$ cat src/rtl/fifo_write_arbiter_if.sv
// fifo_write_arbiter_if: producer valid/ready/last streams plus the shared FIFO write port.
interface fifo_write_arbiter_if #(
  parameter int NUM_REQ    = 4,
  parameter int DATA_WIDTH = 32
) ();
  localparam int ID_W = $clog2(NUM_REQ);
  logic [NUM_REQ-1:0]            req_valid;
  logic [NUM_REQ*DATA_WIDTH-1:0] req_data;
  logic [NUM_REQ-1:0]            req_last;
  logic [NUM_REQ-1:0]            req_ready;
  logic                          fifo_wr_en;
  logic [ID_W+DATA_WIDTH-1:0]    fifo_wdata;
  logic                          fifo_full;
  logic [ID_W-1:0]               grant_id;
  logic                          busy;
  logic                          timeout;
  modport master (
    output req_valid, req_data, req_last, fifo_full,
    input  req_ready, fifo_wr_en, fifo_wdata, grant_id, busy, timeout
  );
  modport slave (
    input  req_valid, req_data, req_last, fifo_full,
    output req_ready, fifo_wr_en, fifo_wdata, grant_id, busy, timeout
  );
endinterface

$ cat src/rtl/fifo_write_arbiter.sv
// fifo_write_arbiter: round-robin burst arbiter sharing one FIFO write port, tagging each word with its source id.
module fifo_write_arbiter #(
  parameter int NUM_REQ      = 4,
  parameter int DATA_WIDTH   = 32,
  parameter int MAX_BURST    = 8,
  parameter int IDLE_TIMEOUT = 16
) (
  input logic clk,
  input logic rst_n,
  fifo_write_arbiter_if.slave bus
);
  localparam int ID_W = $clog2(NUM_REQ);
  localparam int BW   = $clog2(MAX_BURST + 1);
  localparam int IW   = $clog2(IDLE_TIMEOUT + 1);
  localparam logic [BW-1:0] BEAT_LAST = BW'(MAX_BURST - 1);
  localparam logic [IW-1:0] IDLE_LAST = IW'(IDLE_TIMEOUT - 1);
  typedef enum logic {IDLE, BURST} state_t;
  state_t          state;
  logic [ID_W-1:0] grant_id, rr_last, winner, cand;
  logic [BW-1:0]   beat_cnt;
  logic [IW-1:0]   idle_cnt;
  logic            busy, timeout, active, valid_g, last_g, xfer;
  // ready/wr_en are gated by rst_n so nothing is accepted during a reset cycle
  assign active  = rst_n && state == BURST && !bus.fifo_full;
  assign valid_g = bus.req_valid[grant_id];
  assign last_g  = bus.req_last[grant_id];
  assign xfer    = active && valid_g;
  assign bus.req_ready  = active ? NUM_REQ'(1) << grant_id : '0;
  assign bus.fifo_wr_en = xfer;
  assign bus.fifo_wdata = {grant_id, bus.req_data[int'(grant_id)*DATA_WIDTH +: DATA_WIDTH]};
  assign bus.grant_id   = grant_id;
  assign bus.busy       = busy;
  assign bus.timeout    = timeout;
  // scan from lowest to highest priority so the highest-priority valid wins
  always_comb begin
    winner = rr_last;
    cand   = rr_last;
    for (int i = NUM_REQ; i >= 1; i--) begin
      cand = ID_W'((int'(rr_last) + i) % NUM_REQ);
      if (bus.req_valid[cand]) winner = cand;
    end
  end
  always_ff @(posedge clk) begin
    if (!rst_n) begin
      state    <= IDLE;
      rr_last  <= ID_W'(NUM_REQ - 1);
      beat_cnt <= '0;
      idle_cnt <= '0;
      grant_id <= '0;
      busy     <= 1'b0;
      timeout  <= 1'b0;
    end else begin
      timeout <= 1'b0;
      if (state == IDLE) begin
        if (|bus.req_valid) begin
          grant_id <= winner;
          beat_cnt <= '0;
          idle_cnt <= '0;
          state    <= BURST;
          busy     <= 1'b1;
        end
      end else if (xfer) begin
        beat_cnt <= beat_cnt + 1'b1;
        idle_cnt <= '0;
        if (last_g || beat_cnt == BEAT_LAST) begin
          state   <= IDLE;
          busy    <= 1'b0;
          rr_last <= grant_id;
        end
      end else if (!valid_g) begin
        if (idle_cnt == IDLE_LAST) begin
          state   <= IDLE;
          busy    <= 1'b0;
          rr_last <= grant_id;
          timeout <= 1'b1;
        end else begin
          idle_cnt <= idle_cnt + 1'b1;
        end
      end
    end
  end
endmodule
$ cat src/flat_wrapper.sv
// flat-port wrapper written by rule: the top's interface ports become plain ports
module fifo_write_arbiter_flat 
#(
  parameter int NUM_REQ      = 4,
  parameter int DATA_WIDTH   = 32,
  parameter int MAX_BURST    = 8,
  parameter int IDLE_TIMEOUT = 16
)
  (clk, rst_n, bus_req_valid, bus_req_data, bus_req_last, bus_fifo_full, bus_req_ready, bus_fifo_wr_en, bus_fifo_wdata, bus_grant_id, bus_busy, bus_timeout);
  fifo_write_arbiter_if #(.NUM_REQ(NUM_REQ), .DATA_WIDTH(DATA_WIDTH)) bus_i ();
  input logic clk;
  input logic rst_n;
  input wire logic [$bits(bus_i.req_valid)-1:0] bus_req_valid;
  input wire logic [$bits(bus_i.req_data)-1:0] bus_req_data;
  input wire logic [$bits(bus_i.req_last)-1:0] bus_req_last;
  input wire logic [$bits(bus_i.fifo_full)-1:0] bus_fifo_full;
  output wire logic [$bits(bus_i.req_ready)-1:0] bus_req_ready;
  output wire logic [$bits(bus_i.fifo_wr_en)-1:0] bus_fifo_wr_en;
  output wire logic [$bits(bus_i.fifo_wdata)-1:0] bus_fifo_wdata;
  output wire logic [$bits(bus_i.grant_id)-1:0] bus_grant_id;
  output wire logic [$bits(bus_i.busy)-1:0] bus_busy;
  output wire logic [$bits(bus_i.timeout)-1:0] bus_timeout;
  assign bus_i.req_valid = bus_req_valid;
  assign bus_i.req_data = bus_req_data;
  assign bus_i.req_last = bus_req_last;
  assign bus_i.fifo_full = bus_fifo_full;
  assign bus_req_ready = bus_i.req_ready;
  assign bus_fifo_wr_en = bus_i.fifo_wr_en;
  assign bus_fifo_wdata = bus_i.fifo_wdata;
  assign bus_grant_id = bus_i.grant_id;
  assign bus_busy = bus_i.busy;
  assign bus_timeout = bus_i.timeout;
  fifo_write_arbiter #(.NUM_REQ(NUM_REQ), .DATA_WIDTH(DATA_WIDTH), .MAX_BURST(MAX_BURST), .IDLE_TIMEOUT(IDLE_TIMEOUT)) u_core (.clk(clk), .rst_n(rst_n), .bus(bus_i));
endmodule
$ cat config.mk
export PLATFORM = asap7
export DESIGN_NAME = fifo_write_arbiter_flat
export DESIGN_NICKNAME = d
export VERILOG_FILES = /design/src/rtl/fifo_write_arbiter_if.sv /design/src/rtl/fifo_write_arbiter.sv /design/src/flat_wrapper.sv
export SDC_FILE = /design/constraint.sdc
export NUM_CORES = 1
export LEC_CHECK = 0
export BUFFER_PORTS_ARGS = -buffer_cell BUFx2_ASAP7_75t_R
export CAP_MARGIN = 20
export CELL_PAD_IN_SITES_DETAIL_PLACEMENT = 0
export CELL_PAD_IN_SITES_GLOBAL_PLACEMENT = 2
export CORE_MARGIN = 1.5
export CORE_UTILIZATION = 23
export CORNER = WC
export DETAILED_ROUTE_END_ITERATION = 6
export PLACE_DENSITY_LB_ADDON = 0.05
export SLEW_MARGIN = 10
export SYNTH_ARGS = -nofsm -noshare
export SYNTH_HDL_FRONTEND = slang
export SYNTH_SLANG_ARGS = --single-unit
$ cat constraint.sdc
# times in ps, capacitances in fF
create_clock -name clk -period 548 [get_ports clk]
set_input_delay 82.2 -clock clk [delete_from_list [all_inputs] [get_ports clk]]
set_output_delay 82.2 -clock clk [all_outputs]
set_load 0.5 [all_outputs]
---- Word-level counts from Yosys, hierarchy flattened ----
Cells that the tools add are included.
word-level totals
  word-level logic and storage cells ...... 87
  bits in registers ....................... 16
  output and inout bits ................... 43
operators by class
  shifts and indexed selects .............. 2
  reduce and logical (&&, ||, !) cells .... 14
  order comparisons ....................... 5
  equality and inequality tests ........... 9
  add/sub/neg operators ................... 6
  muxes and demuxes ....................... 42
  bitwise logic cells ..................... 2
operators with widths
  operator                                                                       number
  128-bit by 8-bit indexed part select with 32-bit output                        1
  5-bit 2-to-1 mux                                                               5
  1-bit 2-to-1 mux                                                               19
  2-bit 2-to-1 mux                                                               8
  4-bit 2-to-1 mux                                                               4
  2-bit by 3-bit less-than comparator with 1-bit output (second input constant)  5
  1-bit binary-select mux with 2-bit select                                      6
  3-bit != test (second input constant)                                          4
  4-bit AND reduction                                                            2
  4-bit OR reduction                                                             2
  5-bit by 1-bit adder with 5-bit output (second input constant)                 1
  5-bit by 4-bit == test with 1-bit output (second input constant)               1
  2-bit by 1-bit adder with 2-bit output (second input constant)                 2
  2-bit adder (second input constant)                                            2
  4-bit by 1-bit adder with 4-bit output (second input constant)                 1
  4-bit by 3-bit == test with 1-bit output (second input constant)               1
  2-bit != test (second input constant)                                          2
  2-bit AND reduction                                                            2
  2-bit nonzero test                                                             2
  1-bit by 2-bit << shifter with 4-bit output (first input constant)             1
  1-bit logical AND                                                              3
  3-bit AND reduction                                                            1
  2-bit by 1-bit != test with 1-bit output (second input constant)               1
  1-bit NOT                                                                      2
  other kinds (2)                                                                2

---- Logic depth before layout (Yosys ltp) ----
Gate-level depths: netlist (run 1).
  depth in word-level cells ............... 7
  gate-level depth with buffers ........... 7
  depth with buffers taken out ............ 7

---- Worst setup path before layout (run 1) ----
OpenSTA, ideal clock, no wires.
  path type ............................... reg2reg
  start ................................... register u_core.grant_id[1] (netlist: u_core.bus.grant_id[1])
  end ..................................... register u_core.idle_cnt[1]
  arrival time ............................ 405.4 ps
  slack ................................... 113.5 ps
  clock period less this slack ............ 434.5 ps
  required time ........................... 518.9 ps
  path buffers ............................ 1
  stages on the path, launching flop included .. 8
  setup time .............................. 29.1 ps
  cells stage by stage .................... DFFHQNx1 -> INVx3 -> BUFx6f -> AO21x1 -> OA221x2 -> OR5x1 -> OA211x2 -> NOR2x2
on the way
  longest elaborated chain between the ends .. 5
  elaborated cells between the ends (all ways) .. 8
  classes of those cells .................. 2 x eq/ne; 4 x mux; 2 x reduce/logical
ends and longest elaborated chain
  element                                                                   line                      source
  start, declared                                                           fifo_write_arbiter.sv:19  logic [ID_W-1:0] grant_id, rr_last, winner, cand;
  start signal, assigned                                                    fifo_write_arbiter.sv:56  grant_id <= winner;
  1-bit binary-select mux with 2-bit select (*)                             fifo_write_arbiter.sv:25  assign valid_g = bus.req_valid[grant_id];
  1-bit 2-to-1 mux (not written as such) (*)                                fifo_write_arbiter.sv:25
  1-bit logical AND                                                         fifo_write_arbiter.sv:27  assign xfer = active && valid_g;
  3-bit != test (no line) / 5-bit 2-to-1 mux (equally long branches)        -
  3-bit AND reduction (no line) / 5-bit 2-to-1 mux (equally long branches)  -
  end signal, assigned                                                      fifo_write_arbiter.sv:77  idle_cnt <= idle_cnt + 1'b1;
  end, declared                                                             fifo_write_arbiter.sv:21  logic [IW-1:0] idle_cnt;
Mark *: on every way between the ends. The rest lies on a longest branch, timed or not. The select of a mux whose other input is x is not followed.
A chain may end at the register's enable or synchronous reset.

---- Final worst setup path (run 1) ----
  start ................................... register u_core.grant_id[1] (netlist: u_core.bus.grant_id[1])
  end ..................................... output port bus_fifo_wdata[30]
on the way
  longest elaborated chain between the ends .. 1
ends and longest elaborated chain
  element                                                  line                      source
  128-bit by 8-bit indexed part select with 32-bit output  fifo_write_arbiter.sv:30  assign bus.fifo_wdata = {grant_id, bus.req_data[int'(grant_id)*DATA_WIDTH +: DATA_WIDTH]};
  end, declared                                            flat_wrapper.sv:19        output wire logic [$bits(bus_i.fifo_wdata)-1:0] bus_fifo_wdata;
Every way passes these cells.

==> out/results.tsv, run 1 <==
stage	metric	value	unit
outcome	status	completed	
route	Vias/cell	6.10	
worst_setup_path	required time of the critical path	466	ps
power	Seq pwr share	23.7	%
floorplan	core area	144	um^2
run	number of max-cap violations	0	
global_route	gr usage total	6.33	%
floorplan	# rows	44	
power	leakage	591	nW
synthesis	number of distinct library cells after synthesis	34	
route	WL per Instance	2.14	um
synthesis	yosys warns	1	
cts	Clock Pin Slew Worst Setup and Hold Paths	31	ps
global_route	grt ovf	0	
cts	Clock Latency Late Sink	73	ps
synthesis	syn_nets	484	
cts	hold_buf cts	0	
route	DRC	0	
cts	clk sink count	16	
floorplan	initial core utilization	23.7	%
floorplan	Ports	182	
floorplan	Die ar.	231	um^2
cts	CTS root buf	BUFx4	
synthesis	Cell Area, Synth	34.2	um^2
power	clock share of power	15.1	%
final_layout	proportion of layout cells with a drive suffix above 1	70.4	%
hold_path	Hold/Removal Path Class	input port to flop	
timing	fin crit share	96.1	%
final_layout	FILL cells	807	
floorplan	Die Span Y	15.2	um
cts	postcts setup bufs	0	
cts	TritonCTS buffer count	3	
floorplan	Die W	15.2	um
worst_setup_path	Crit Path Max Fanout	68	
power	Net Switching	0.0000393	W
global_route	largest net degree at the start of global routing	69	
timing	Setup TNS	0	ps
synthesis	sequential share of the synthesized area	13.7	%
route	DRT antenna net count	0	
placed_design	GP Congestion	0.567	
route	DRT Wirelength	1270	um
route	total vias in the final route	3622	
timing	RSZ-0062 raised after global routing	no	
final_layout	ANT cells	0	
power	Peak VDD IR	838	uV
cts	maximum root-to-sink buffer count	2	
timing	fin. max-slew vios	0	
global_route	vias in the first global route	3467	
timing	Final setup viols	0	
placed_design	final HPWL from detailed placement	1010	um
synthesis	mean area per synthesized cell	0.0991	um^2
timing	max frequency	1900	MHz
synthesis	number of synthesized register bits	16	
worst_setup_path	Worst Setup Path Type	flop to output port	
final_layout	Layout area overhead	42.6	%
final_layout	Final Net Count	646	
route	First DRT Iteration DRCs	72	
cts	CTS tree	done	
worst_setup_path	type of origin of the critical path	flop	
timing	Slew headroom	48.7	%
power	combinational fraction of design power	61.2	%
power	P_int	0.0000894	W
worst_setup_path	WP data arrival	445	ps
worst_setup_path	CP endpoint kind	output port	
route	1st-pass router iterations	3	
power	PwrDens	2650	mW/mm^2
placed_design	Port Buf Inserts	181	
synthesis	Mapped Cells	345	
cts	htree depth	1	
global_route	first-pass GRT wire length	1840	um
final_layout	fin util	33.8	%
timing	min cycle time layout	527	ps
timing	Hold Vio Cnt, Final	0	
timing	Layout Skew	3.59	ps
timing	Tightest Pin Transition	164	ps
power	switching share of power	30.4	%
[cells by family (layout without fill, tap and decap cells)]
group                  after synthesis  in the layout  synth area share (%)
AO/OA/AOI/OAI                      137            137                  39.7
buffers and inverters               52            213                  9.85
flip-flops                          16             16                  13.7
AND/OR/NAND/NOR                    140            140                  36.8
[flip-flops by register name (all words and copies together) (netlist names)]
name                 cells
u_core.beat_cnt          4
u_core.bus.busy          1
u_core.idle_cnt          5
u_core.bus.grant_id      2
u_core.bus.timeout       1
u_core.rr_last           2
u_core.state             1
[synth_stat cells, drive strengths merged]
library cell	number	area [um^2]
AO21	78	6.82
AND3	11	0.962
AOI22	1	0.146
OR5	1	0.117
OA21	39	3.98
AO22	2	0.262
NOR3	1	0.160
BUF	30	2.32
AND5	2	0.233
AO221	1	0.146
OA211	6	0.700
AO32	1	0.117
DFFHQN	16	4.67
OA31	1	0.219
OR3	7	0.627
OA221	1	0.233
OR4	2	0.204
NOR2	1	0.146
INV	22	1.05
OAI21	2	0.233
NAND2	4	0.350
AND2	74	6.53
AND4	1	0.102
AOI21	3	0.350
OR2	36	3.15
AOI211	2	0.350
[power by group through the flow]
stage | Sequential, W | Combinational [W] | Clock (W)
finish | 0.0000306 | 0.0000791 | 0.0000195
global placement | 0.0000316 | 0.0000801 | 0
CTS | 0.0000306 | 0.0000804 | 0.0000200
global route | 0.0000307 | 0.0000840 | 0.0000210
detailed placement | 0.0000316 | 0.0000800 | 0
floorplan | 0.0000307 | 0.0000539 | 0
[area by class of cell]
type / instances / area (um^2) / share of cell area, %
well taps: 88 / 2.57 / 5.26
repair buffers: 187 / 13.9 / 28.4
flip-flops and latches: 16 / 4.69 / 9.63
multi-input cells: 277 / 26.1 / 53.6
clock buffers: 4 / 0.423 / 0.867
inverters: 22 / 1.06 / 2.18
[metrics by stage]
stage	area, um^2	instances	hold WS (ps)	worst slack (ps)	total power (W)
after detailed placement	48.2	590	78.7	78.3	0.000112
after floorplan	34.2	345	75.1	113	0.0000847
after global placement	48.2	590	77.9	80.1	0.000112
after global routing	48.7	594	45.8	0.916	0.000136
after CTS	48.7	594	46.3	12.9	0.000131
final	48.7	594	46.5	21.2	0.000129
[critical path, stage by stage (launching register included)]
cell and delay, ps:
DFFHQNx2 117, INVx3 38, BUFx10 62, AO21x1 42, OR2x2 27, OA21x2 31
BUFx2 27
[per-layer routing]
metal  routed length (um)  part of all wire, %  up-vias  track usage, %
M3                    457                   36      258            10.3
M7                      0                    0        -               0
M2                    500                   39     1764            13.8
M1                      -                    -     1493               -
M6                      0                    0        0               0
M5                    165                   13        0            4.49
M4                    148                   12      107            2.87
[cell usage in the layout, fill, tap and decap left out, types with 3 or more instances in the layout]
cell,instances
DFFHQNx1,14
BUFx4,3
AOI21x1,3
INVx1,18
OR2x2,36
OA211x2,6
NAND2x1,4
AND2x2,73
AO21x1,78
AND3x1,11
BUFx2,184
OR3x1,6
OA21x2,39
[timing repair]
item	CTS	global route
resized for setup	3	4
gates cloned	0	0
pin swaps	0	0
endpoints found under the setup margin	17	15
[worst paths after layout]
kind	depth (start not counted)	slack, ps	to	startpoint
hold reg to reg	1	78	u_core.beat_cnt[2]$_SDFFE_PN0P_	u_core.beat_cnt[2]$_SDFFE_PN0P_
setup / recovery	6	21	bus_fifo_wdata[30]	u_core.bus.grant_id[1]$_SDFFE_PN0P_
hold / removal	3	47	u_core.idle_cnt[1]$_SDFFE_PN0P_	rst_n
setup reg to reg	7	71	u_core.rr_last[0]$_SDFFE_PN1P_	u_core.bus.grant_id[1]$_SDFFE_PN0P_
(Power assumes the default switching activity.)
==> inputs of run 2 (changes only) <==
--- a/config.mk
+++ b/config.mk
@@ -14,6 +14,7 @@
 export CORNER = WC
 export DETAILED_ROUTE_END_ITERATION = 6
 export PLACE_DENSITY_LB_ADDON = 0.05
+export SETUP_SLACK_MARGIN = 40.0
 export SLEW_MARGIN = 10
 export SYNTH_ARGS = -nofsm -noshare
 export SYNTH_HDL_FRONTEND = slang
==> run 2 against run 1 <==
Net effect: non-clock buffer count grew 14; cell area grew 4.4%; critical path type unchanged; critical path depth grew 1; clock power is essentially flat; setup slack gained 27 ps; die area is the same; sequential power is essentially flat; final cell count grew 2.5%; utilization grew 1.5 points; critical endpoint unchanged; register-to-register slack lost 2 ps; sequential share of layout area shrank 0.41 points.
==> out/results.tsv, run 2 (synthesized netlist as in run 1, its figures left out) <==
stage	metric	value	unit
worst_setup_path	CP max stage cell	DFFHQNx2	
hold_path	worst hold endpoint	u_core.idle_cnt[1]$_SDFFE_PN0P_	
final_layout	biggest regs	u_core.idle_cnt (5), u_core.beat_cnt (4)	
placed_design	Placed Cells	590	
cts	maximum root-to-sink buffer count	2	
timing	Layout Skew	3.93	ps
route	total vias in the final route	3780	
worst_setup_path	max incr delay on CP	112	ps
worst_setup_path	critical-path cell list	BUFx3, BUFx16f, AND2x2, AO21x1, OR2x2, OA21x2, BUFx2	
worst_setup_path	FF-to-FF path depth	8	
worst_setup_path	CP endpoint kind	output port	
route	Top Metal Used	M5	
floorplan	Die Span Y	15.2	um
worst_setup_path	Buf/Inv on CP	3	
worst_setup_path	Top delay family on crit path	flip-flops	
route	1st-pass router iterations	4	
cts	htree depth	1	
route	First DRT Iteration DRCs	50	
worst_setup_path	WP data arrival	417	ps
timing	min cycle time layout	500	ps
global_route	gr usage total	6.33	%
route	M4 WL	152	um
global_route	first-pass GRT wire length	1850	um
timing	Slew headroom	61.3	%
cts	TritonCTS buffer count	3	
route	Routed M3 length	507	um
floorplan	Die W	15.2	um
timing	max frequency	2000	MHz
final_layout	fin util	35.3	%
final_layout	ANT cells	0	
placed_design	final HPWL from detailed placement	1010	um
cts	hold_buf cts	0	
floorplan	# rows	44	
worst_setup_path	FF-to-FF setup slack	70	ps
timing	Hold Vio Cnt, Final	0	
route	Vias/cell	6.21	
final_layout	commonest non-fill, non-tap cells in the layout	189 x BUFx2, 78 x AO21x1, 73 x AND2x2	
worst_setup_path	Crit path depth	7	
timing	fin crit share	91.2	%
outcome	status	completed	
worst_setup_path	worst flop-to-flop path startpoint	u_core.bus.grant_id[1]$_SDFFE_PN0P_	
timing	RSZ-0062 raised after global routing	yes	
route	DRT antenna net count	0	
worst_setup_path	Worst Setup Path Type	flop to output port	
cts	CTS tree	done	
floorplan	Ports	182	
timing	Tightest Pin Transition	124	ps
timing	Final setup viols	0	
power	leakage	644	nW
worst_setup_path	required time of the critical path	466	ps
cts	Clock Pin Slew Worst Setup and Hold Paths	31	ps
timing	Setup TNS	0	ps
placed_design	Port Buf Inserts	181	
global_route	grt ovf	0	
final_layout	Largest register FFs	5	
global_route	largest net degree at the start of global routing	69	
route	M2 WL	558	um
run	number of max-cap violations	0	
final_layout	leading cell type in the layout, fill and taps excluded	BUFx2	
floorplan	core area	144	um^2
power	PwrDens	2660	mW/mm^2
cts	Clock Latency Late Sink	73	ps
final_layout	proportion of layout cells with a drive suffix above 1	71.2	%
placed_design	GP Congestion	0.567	
route	DRC	0	
global_route	vias in the first global route	3466	
cts	clk sink count	16	
final_layout	Layout Cells excl Fill	609	
worst_setup_path	Crit Path Max Fanout	12	
cts	CTS root buf	BUFx4	
final_layout	Layout area overhead	48.9	%
final_layout	Final Net Count	661	
floorplan	Die ar.	231	um^2
hold_path	Hold/Removal Path Class	input port to flop	
timing	WHS	46.9	ps
hold_path	Hold Crit Start	rst_n	
floorplan	initial core utilization	23.7	%
worst_setup_path	FF-to-FF End	u_core.rr_last[0]$_SDFFE_PN1P_	
worst_setup_path	type of origin of the critical path	flop	
route	DRT Wirelength	1380	um
power	Peak VDD IR	803	uV
hold_path	Hold Path Stages	3	
timing	fin. max-slew vios	0	
route	WL per Instance	2.27	um
final_layout	Reg with most FFs	u_core.idle_cnt	
## run 2: worst reg2reg max path, stage by stage, from the launching register on
cell and delay [ps]:
DFFHQNx2 112, BUFx6f 43, BUFx2 47, OR2x2 42
OA211x2 52, AO221x1 51, AOI21x1 43, OR2x2 44
AO21x1 27
## run 2: final cells by class
class / count / area, um^2
timing repair inverter: 1 / 0.0583
timing repair buffer: 201 / 15.9
fill: 800 / 93.4
sequential: 16 / 4.69
clock buffer: 4 / 0.423
inverter: 22 / 1.08
multi-input combinational: 277 / 26.1
tap: 88 / 2.57
## run 2: per-stage QoR
| step | total power [W] | setup slack [ps] | cell area (um^2) |
|---|---|---|---|
| 2_1_floorplan | 0.0000847 | 113 | 34.2 |
| 3_3_place_gp | 0.000112 | 80.1 | 48.2 |
| 3_5_place_dp | 0.000112 | 78.3 | 48.2 |
| 4_1_cts | 0.000132 | 37.8 | 49.1 |
| 5_1_grt | 0.000142 | 34.4 | 50.9 |
| 6_report | 0.000135 | 48.5 | 50.9 |
## run 2: worst max path at each step
stage | endpoint | from
2_1_floorplan | u_core.idle_cnt[1]$_SDFFE_PN0P_ | u_core.bus.grant_id[1]$_SDFFE_PN0P_
3_3_place_gp | u_core.rr_last[0]$_SDFFE_PN1P_ | u_core.bus.grant_id[1]$_SDFFE_PN0P_
3_5_place_dp | u_core.rr_last[0]$_SDFFE_PN1P_ | u_core.bus.grant_id[1]$_SDFFE_PN0P_
4_1_cts | bus_fifo_wr_en | u_core.bus.grant_id[1]$_SDFFE_PN0P_
5_1_grt | bus_fifo_wdata[31] | u_core.bus.grant_id[1]$_SDFFE_PN0P_
6_report | bus_fifo_wdata[30] | u_core.bus.grant_id[1]$_SDFFE_PN0P_
## run 2: what timing repair did
action                                  CTS  global route
cloned                                    0             6
pin swaps                                 0             2
endpoints found under the hold margin     0             0
endpoints found under the setup margin   34            35
setup buffers                             0             9
gates resized for setup                  16             8
## run 2: where the power goes
part           internal [W]  leakage (nW)  switching [W]
clock             0.0000103          6.84     0.00000917
combinational     0.0000546           592      0.0000301
sequential        0.0000286          45.0     0.00000185
## run 2: metal layers
| layer | GRT usage (%) | up-vias |
|---|---|---|
| M1 | - | 1523 |
| M2 | 13.8 | 1879 |
| M3 | 10.3 | 271 |
| M4 | 2.87 | 107 |
| M5 | 4.49 | 0 |
| M6 | 0 | 0 |
| M7 | 0 | - |
==> inputs of run 3 (changes only) <==
--- a/config.mk
+++ b/config.mk
@@ -9,7 +9,6 @@
 export CAP_MARGIN = 20
 export CELL_PAD_IN_SITES_DETAIL_PLACEMENT = 0
 export CELL_PAD_IN_SITES_GLOBAL_PLACEMENT = 2
-export CORE_MARGIN = 1.5
 export CORE_UTILIZATION = 23
 export CORNER = WC
 export DETAILED_ROUTE_END_ITERATION = 6
==> constraint.sdc (replaced) <==
# times in ps, capacitances in fF
create_clock -name clk -period 555 [get_ports clk]
set_input_delay 83.25 -clock clk [delete_from_list [all_inputs] [get_ports clk]]
set_output_delay 83.25 -clock clk [all_outputs]
set_load 0.5 [all_outputs]
==> run 3 against run 2 <==
Net effect: global-route usage increased by 0.49 points; hold slack improved by 2.2 ps; clock power about the same; total power decreased by 3.2%; sequential power decreased by 2%; combinational power decreased by 4.1%; cell area decreased by 1.7%; largest power group unchanged; highest routed layer unchanged.
==> out/results.tsv, run 3 (synthesized netlist as in run 1, its figures left out) <==
stage	metric	value	unit
outcome	status	completed	
cts	CTS tree	done	
final_layout	Largest register FFs	5	
global_route	busiest grt layer	M2	
power	Net Switching	0.0000396	W
global_route	largest net degree at the start of global routing	69	
cts	TritonCTS buffer count	3	
worst_setup_path	critical-path cell list	BUFx2, BUFx10, AND2x2, AO21x1, OA21x2, BUFx2	
route	total vias in the final route	3723	
timing	Hold Vio Cnt, Final	0	
worst_setup_path	max incr delay on CP	102	ps
timing	Final setup viols	0	
power	Seq pwr share	22.9	%
final_layout	Layout area overhead	46.4	%
power	leakage	622	nW
worst_setup_path	cell mode on critical path	BUFx2	
route	DRT antenna net count	0	
global_route	grt ovf	0	
floorplan	initial core utilization	23.7	%
floorplan	Die ar.	201	um^2
timing	min cycle time layout	501	ps
power	combinational fraction of design power	62.5	%
route	First DRT Iteration DRCs	24	
cts	maximum root-to-sink buffer count	2	
power	P_int	0.0000907	W
global_route	M2 Use GR	14.8	%
final_layout	fin util	34.7	%
global_route	grt M3 use	12.4	%
cts	Clock Latency Late Sink	73	ps
route	DRC	0	
final_layout	leading cell type in the layout, fill and taps excluded	BUFx2	
placed_design	final HPWL from detailed placement	931	um
timing	Setup TNS	0	ps
global_route	first-pass GRT wire length	1740	um
timing	max frequency	2000	MHz
power	switching share of power	30.2	%
route	WL per Instance	2.05	um
timing	RSZ-0062 raised after global routing	no	
timing	Slew headroom	52.3	%
final_layout	FILL cells	823	
placed_design	Port Buf Inserts	181	
power	clock share of power	14.7	%
final_layout	Final Net Count	654	
route	Vias/cell	6.18	
worst_setup_path	CP endpoint kind	output port	
global_route	vias in the first global route	3524	
route	1st-pass router iterations	3	
hold_path	Hold/Removal Path Class	input port to flop	
worst_setup_path	type of origin of the critical path	flop	
floorplan	Die W	14.2	um
worst_setup_path	Crit Path Max Fanout	34	
cts	htree depth	1	
timing	Tightest Pin Transition	153	ps
final_layout	biggest regs	u_core.idle_cnt (5), u_core.beat_cnt (4)	
timing	fin crit share	90.3	%
floorplan	# rows	44	
worst_setup_path	WP data arrival	418	ps
final_layout	Reg with most FFs	u_core.idle_cnt	
final_layout	ANT cells	0	
route	DRT Wirelength	1230	um
final_layout	commonest non-fill, non-tap cells in the layout	187 x BUFx2, 78 x AO21x1, 73 x AND2x2	
power	Peak VDD IR	905	uV
run	number of max-cap violations	0	
global_route	GR M4 Demand/Resource	3.07	%
floorplan	Die Span Y	14.2	um
final_layout	proportion of layout cells with a drive suffix above 1	70.8	%
cts	clk sink count	16	
placed_design	GP Congestion	0.559	
power	Power Total	0.000131	W
cts	CTS root buf	BUFx4	
timing	Layout Skew	3.18	ps
floorplan	core area	144	um^2
worst_setup_path	Worst Setup Path Type	flop to output port	
worst_setup_path	CP max stage cell	DFFHQNx2	
power	PwrDens	2620	mW/mm^2
worst_setup_path	required time of the critical path	472	ps
floorplan	Ports	182	
cts	Clock Pin Slew Worst Setup and Hold Paths	30	ps
timing	fin. max-slew vios	0	
global_route	gr usage total	6.82	%
[run 3: worst paths after layout]
kind | from | endpoint | slack (ps) | depth (start not counted)
hold / removal | rst_n | u_core.idle_cnt[1]$_SDFFE_PN0P_ | 49 | 3
hold reg to reg | u_core.beat_cnt[2]$_SDFFE_PN0P_ | u_core.beat_cnt[2]$_SDFFE_PN0P_ | 78 | 1
setup / recovery | u_core.bus.grant_id[1]$_SDFFE_PN0P_ | bus_fifo_wdata[23] | 54 | 6
setup reg to reg | u_core.bus.grant_id[1]$_SDFFE_PN0P_ | u_core.rr_last[1]$_SDFFE_PN1P_ | 78 | 8
[run 3: layer usage]
layer,wire (um),vias up
M3,497,262
M2,467,1834
M5,116,0
M7,0,-
M6,0,0
M1,-,1509
M4,153,118
[run 3: area by class of cell]
class / instances / area [um^2] / share of cell area (%)
Tap cell: 88 / 2.57 / 5.13
Multi-Input combinational cell: 277 / 26.1 / 52.2
Timing Repair Buffer: 195 / 15.1 / 30.2
Sequential cell: 16 / 4.69 / 9.38
Inverter: 22 / 1.09 / 2.19
Clock buffer: 4 / 0.423 / 0.845
[run 3: power groups by stage]
stage / Combinational (W) / Sequential, W / Clock [W]
detailed placement: 0.0000788 / 0.0000310 / 0
finish: 0.0000818 / 0.0000299 / 0.0000192
global route: 0.0000864 / 0.0000300 / 0.0000208
global placement: 0.0000790 / 0.0000311 / 0
CTS: 0.0000797 / 0.0000301 / 0.0000196
floorplan: 0.0000532 / 0.0000304 / 0
[run 3: what timing repair did]
item	in CTS	in global routing
resized for setup	11	7
gates cloned	0	2
setup buffers	0	6
setup endpoints to repair	32	33
hold buffers	0	0
[run 3: critical path: cells and delay by family (launching register included)]
kind / cells / cell delay, ps
AOI/OAI and AO/OA: 2 / 70
buffers and inverters: 3 / 130
and+or+nand+nor: 1 / 39
DFF: 1 / 102
[run 3: metrics by stage]
stage	hold slack [ps]	cell area [um^2]	cells	setup slack, ps
6_report	49.1	50.0	602	53.8
2_1_floorplan	75.1	34.2	345	120
3_3_place_gp	78.5	48.2	590	83.5
4_1_cts	49.9	48.9	594	40.4
3_5_place_dp	78.6	48.2	590	77.2
5_1_grt	51.4	50.0	602	43.4
